$ cat src/rtl/qru.sv
// qru: iterative radix-2 restoring divider executing RV32M DIV/DIVU/REM/REMU, one quotient bit per cycle.
// Optional macro QRU_EARLY_OUT_EN: divide-by-zero and signed overflow finish in one cycle from start.
module qru #(
    parameter int W = 32
) (
    input  logic         clk,
    input  logic         rst,
    input  logic         start,
    input  logic [1:0]   divctl,
    input  logic [W-1:0] a,
    input  logic [W-1:0] b,
    output logic [W-1:0] divres,
    output logic         busy,
    output logic         done
);
    localparam int CW = $clog2(W) + 1;
    localparam logic [1:0] OP_DIV = 2'b00;
    localparam logic [1:0] OP_REM = 2'b10;

    typedef enum logic [1:0] {IDLE, RUN, DONE} state_t;
    state_t state, state_nxt;

    logic [1:0]    op;
    logic          sign_a, sign_b;
    logic [W-1:0]  a_q, b_q;
    logic [W-1:0]  dvsr, quo, rem;
    logic [CW-1:0] cnt;

    logic [W:0]    rem_sh;
    logic          fits;
    logic [W-1:0]  rem_step, quo_step, quo_fix, rem_fix, result;
    logic          accept, early, last;

    // divctl[0] set = unsigned; divctl[1] set = remainder.
    function automatic logic is_special(input logic [1:0] f, input logic [W-1:0] x,
                                        input logic [W-1:0] y);
        return (y == '0) || (!f[0] && x == {1'b1, {(W-1){1'b0}}} && y == '1);
    endfunction

    function automatic logic [W-1:0] special_res(input logic [1:0] f, input logic [W-1:0] x,
                                                 input logic [W-1:0] y);
        if (y == '0)
            return f[1] ? x : '1;
        // Signed overflow: the quotient wraps to the dividend itself, remainder is zero.
        return f[1] ? '0 : x;
    endfunction

    assign accept = start && (state == IDLE || state == DONE);
    assign last   = (cnt == CW'(1));

`ifdef QRU_EARLY_OUT_EN
    assign early = is_special(divctl, a, b);
`else
    assign early = 1'b0;
`endif

    // The shifted remainder can reach 2*dvsr-1, so the trial compare needs one extra bit.
    always_comb begin
        rem_sh   = {rem, quo[W-1]};
        fits     = (rem_sh >= {1'b0, dvsr});
        rem_step = fits ? W'(rem_sh - {1'b0, dvsr}) : rem_sh[W-1:0];
        quo_step = {quo[W-2:0], fits};
        quo_fix  = (op == OP_DIV && (sign_a ^ sign_b)) ? -quo_step : quo_step;
        rem_fix  = (op == OP_REM && sign_a) ? -rem_step : rem_step;
        if (is_special(op, a_q, b_q))
            result = special_res(op, a_q, b_q);
        else
            result = op[1] ? rem_fix : quo_fix;
    end

    always_ff @(posedge clk or posedge rst) begin
        if (rst)
            state <= IDLE;
        else
            state <= state_nxt;
    end

    // NOTE: every output of this block gets a default first, so no path leaves a latch behind.
    always_comb begin
        state_nxt = state;
        busy      = 1'b0;
        done      = 1'b0;
        case (state)
            IDLE: begin
                if (accept)
                    state_nxt = early ? DONE : RUN;
            end
            RUN: begin
                busy = 1'b1;
                if (last)
                    state_nxt = DONE;
            end
            DONE: begin
                done = 1'b1;
                if (accept)
                    state_nxt = early ? DONE : RUN;
                else
                    state_nxt = IDLE;
            end
            default: state_nxt = IDLE;
        endcase
    end

    // NOTE: the datapath is reset too, so an aborted operation leaves nothing behind in divres.
    always_ff @(posedge clk or posedge rst) begin
        if (rst) begin
            op     <= '0;
            sign_a <= 1'b0;
            sign_b <= 1'b0;
            a_q    <= '0;
            b_q    <= '0;
            dvsr   <= '0;
            quo    <= '0;
            rem    <= '0;
            cnt    <= '0;
            divres <= '0;
        end else if (accept) begin
            op     <= divctl;
            a_q    <= a;
            b_q    <= b;
            sign_a <= !divctl[0] && a[W-1];
            sign_b <= !divctl[0] && b[W-1];
            quo    <= (!divctl[0] && a[W-1]) ? -a : a;
            dvsr   <= (!divctl[0] && b[W-1]) ? -b : b;
            rem    <= '0;
            cnt    <= CW'(W);
            if (early)
                divres <= special_res(divctl, a, b);
        end else if (state == RUN) begin
            rem <= rem_step;
            quo <= quo_step;
            cnt <= cnt - CW'(1);
            if (last)
                divres <= result;
        end
    end
endmodule

$ cat config.mk
export PLATFORM = asap7
export DESIGN_NAME = qru
export DESIGN_NICKNAME = d
export VERILOG_FILES = /design/src/rtl/qru.sv
export SDC_FILE = /design/constraint.sdc
export NUM_CORES = 1
export LEC_CHECK = 0
export ABC_AREA = 1
export BUFFER_PORTS_ARGS = -buffer_cell BUFx2_ASAP7_75t_R
export CORE_ASPECT_RATIO = 0.6
export CORE_MARGIN = 1
export CORE_UTILIZATION = 45
export CORNER = BC
export CTS_CLUSTER_SIZE = 30
export DETAILED_ROUTE_END_ITERATION = 10
export GPL_TIMING_DRIVEN = 1
export PLACE_DENSITY = 0.73
export REMOVE_ABC_BUFFERS = 1
export SYNTH_ARGS = -nofsm -noshare
export SYNTH_HDL_FRONTEND = slang
export SYNTH_SLANG_ARGS = --single-unit
$ cat constraint.sdc
# times in ps, capacitances in fF
create_clock -name clk -period 400 [get_ports clk]
set_input_delay 60 -clock clk [delete_from_list [all_inputs] [get_ports clk]]
set_output_delay 60 -clock clk [all_outputs]
set_load 1 [all_outputs]
==> key figures <==
Status
  • Status: complete, but fails checks
  • Failing checks: negative setup slack

Layout
  • Share of layout cells above drive strength 1: 0.275
  • Final Net Count: approximately 2,800
  • Non-filler cells, final: 2,922
  • Antenna fix cells: 0
  • Area of the multi-input gates: 169 um^2
  • Layout area overhead: 16.7%
  • Fillers: 2,981
  • Register area: 77.0 um^2

Routing
  • DRT iter0 DRCs: 569
  • Post-route antenna net violation count: 0
  • Vias/cell: between 7 and 8
  • Drt pass-1 iters: 4
  • Drt drc: 0
  • Mean routed wirelength per cell: 2.66 um
  • DRT Wirelength: 7.78 mm
  • Routed vias: 22,900

Setup path
  • Crit-path cells: BUFx6f, XNOR2x2, NAND2x2, NOR2x1, NAND2x1, NOR2x2, INVx2, OAI21x1, NOR2x2, NAND2x2, BUFx6f, BUFx3, NOR2x1, AOI21x1, NAND2x1, NOR2x1, NAND3x1, OAI21x1, AND2x2, OAI21x1, NAND2x1, AOI21x1
  • Crit-path max FO: 8
  • Worst path bufs/invs: 4
  • Slowest-stage cell, CP: DFFASRHQNx1
  • Family with the most delay on the worst path: simple AND/OR/NAND/NOR gates
  • CP peak stage delay: between 40 and 50 ps
  • Crit. End Element: register
  • Startpoint types: register
  • Setup CP Type: register to register
  • WP data arrival: 456 ps
  • Worst Path Required: approximately 450 ps

STA
  • Slew Viols, Final: 0
  • Post-Route Skew: between 7 and 8 ps
  • Final count of hold timing violations: 0
  • Slew HR: 0.336
  • Final worst slack: -6.68 ps
  • Period utilization: 1.02
  • RSZ-0062 raised after global routing: true
  • Endpoints failing setup: 13
  • Fmax: 2.46 GHz
  • Slew @ Worst Pin: 212 ps
  • Post-layout minimum cycle time: roughly 410 ps

Clock tree
  • CTS HTree Levels: 1
  • Worst-path clk slew: 13 ps
  • CTS tree: built
  • Hold buffers post-CTS: 0
  • Num Clock Sinks: roughly 200
  • Clock Latency Late Sink: 68 ps
  • CTS buffer count: 13
  • Clock buffer depth: 3
  • Clk root buf: BUFx8

Hold path
  • Worst hold path type: primary input to register

Placed design
  • Placed cell count: 2,823
  • PortBufs: approximately 100
  • RD Place Congestion: 0.675
  • Dpl ws: -5.29 ps
  • DPL Wire Length: 6.13 mm

GRT
  • GRT Total Usage: 0.130
  • Pin count of the biggest net entering global routing: just under 70
  • Vias in the first global route: 19,800
  • First-pass GRT wire length: around 11 mm
  • GR Overflow Total: 0

Floorplanning
  • Core ar.: approximately 600 um^2
  • Die height: 20.9 um
  • Core Rows: 69
  • Starting density of the core: 0.458
  • Die width: 33.5 um
  • I/O pin count: 103
  • DIE AREA: 700 um^2

Logic synthesis
  • Ys Warns: 1
  • Proportion of netlist area held by the largest area contributor: 0.287
  • Avg Synthesized Cell Area: 0.119 um^2
  • Seq cells post-synth: between 200 and 250
  • Top-count cell post-synth: INVx1
  • Ys flop type: DFFASRHQNx1
  • Seq/Total Area, Yosys: 0.287
  • Synth top cells by count: INVx1, NAND2x1, NOR2x1
  • Cell count after synthesis: 2,261
  • Cell taking the most area after synthesis: DFFASRHQNx1
  • Share of synthesized registers carrying an async set or reset: 1.00
  • Netlist Area Pre-Place: 268 um^2
  • Top cells by area, synth: DFFASRHQNx1, NAND2x1, NOR2x1
  • Post-synth cell types: 46

Run
  • Max Cap Viol: 0
## final timing paths
check                                 startpoint                      to  slack, ps  cells past startpoint
min in group asynchronous                    rst     b_q[25]$_DFFE_PP0P_         11                      2
setup reg to reg            dvsr[20]$_DFFE_PP0P_  divres[30]$_DFFE_PP0P_         -7                     22
setup / recovery            dvsr[20]$_DFFE_PP0P_  divres[30]$_DFFE_PP0P_         -7                     22
hold reg to reg            divres[1]$_DFFE_PP0P_   divres[1]$_DFFE_PP0P_         40                      1
hold / removal                              b[8]     dvsr[8]$_DFFE_PP0P_          9                      2
max in group asynchronous                    rst     rem[31]$_DFFE_PP0P_        262                      3
## placed cells by master, fill, tap and decap left out, types with 5 or more instances in the layout
cell type	count
BUFx2	103
BUFx16f	10
NAND2x2	50
INVx2	27
OA211x2	10
NAND3x1	11
OAI21x1	126
TIEHIx1	203
NOR2x2	29
AOI21x1	131
NOR2x1	222
AO22x1	5
INVx1	318
OR2x2	10
AND3x1	120
XNOR2x2	24
NAND2x1	263
OAI22x1	11
BUFx6f	25
AND5x1	10
BUFx8	6
OA21x2	53
OR4x1	20
AOI22x1	23
DFFASRHQNx1	203
NOR3x1	7
XOR2x2	64
AND2x2	93
AND4x1	26
BUFx3	233
AO21x1	223
AO221x1	19
AO32x1	38
## area by class of cell
type                       count  area share
multi-input combinational   1612       0.540
sequential                   203       0.246
timing repair buffer         363       0.103
inverter                     348      0.0502
tie                          203      0.0284
tap                          173      0.0161
clock buffer                  17      0.0138
clock inverter                 3     0.00182
## what timing repair did
action | 4_1_cts | 5_1_grt
cloned | 4 | 1
setup buffers | 26 | 48
setup endpoints to repair | 18 | 23
pin swaps | 33 | 68
resized for setup | 15 | 43
## flip-flops by register name (all words and copies together) (netlist names)
| register | cells |
|---|---|
| state | 2 |
| op | 2 |
| rem | 32 |
| a_q | 32 |
| sign_a | 1 |
| divres | 32 |
| b_q | 32 |
| quo | 32 |
| sign_b | 1 |
| dvsr | 31 |
| cnt | 6 |
## per-stage QoR
stage / instance area [um^2] / utilization / hold slack, ps / TNS (ps)
2_1_floorplan: 268 / - / 37.9 / -37944
3_3_place_gp: 298 / 0.509 / 39.3 / -2.34
5_1_grt: 313 / 0.534 / 8.16 / -228
3_5_place_dp: 298 / 0.509 / 39.5 / -21.0
4_1_cts: 306 / 0.523 / 5.66 / -1.94
6_report: 313 / 0.534 / 8.96 / -42.5
## per-layer routing
| layer | wire length, um | global-route usage |
|---|---|---|
| M2 | 2730 | 0.330 |
| M6 | 8 | 0 |
| M4 | 1690 | 0.0790 |
| M3 | 3230 | 0.222 |
| M7 | 0 | 0 |
| M5 | 130 | 0.0130 |
## cells by family after synthesis
kind of cell	after synthesis	share of synthesized area
buffers and inverters	445	0.0896
adder cells (fa/ha/maj)	2	0.00125
AO/OA/AOI/OAI	643	0.259
flip-flops	203	0.287
other	1	0.000163
XOR/XNOR	91	0.0546
AND/OR/NAND/NOR	876	0.308
Power is not shown: default switching activity piles up to over one toggle a cycle in this logic, so the estimate is an artifact.
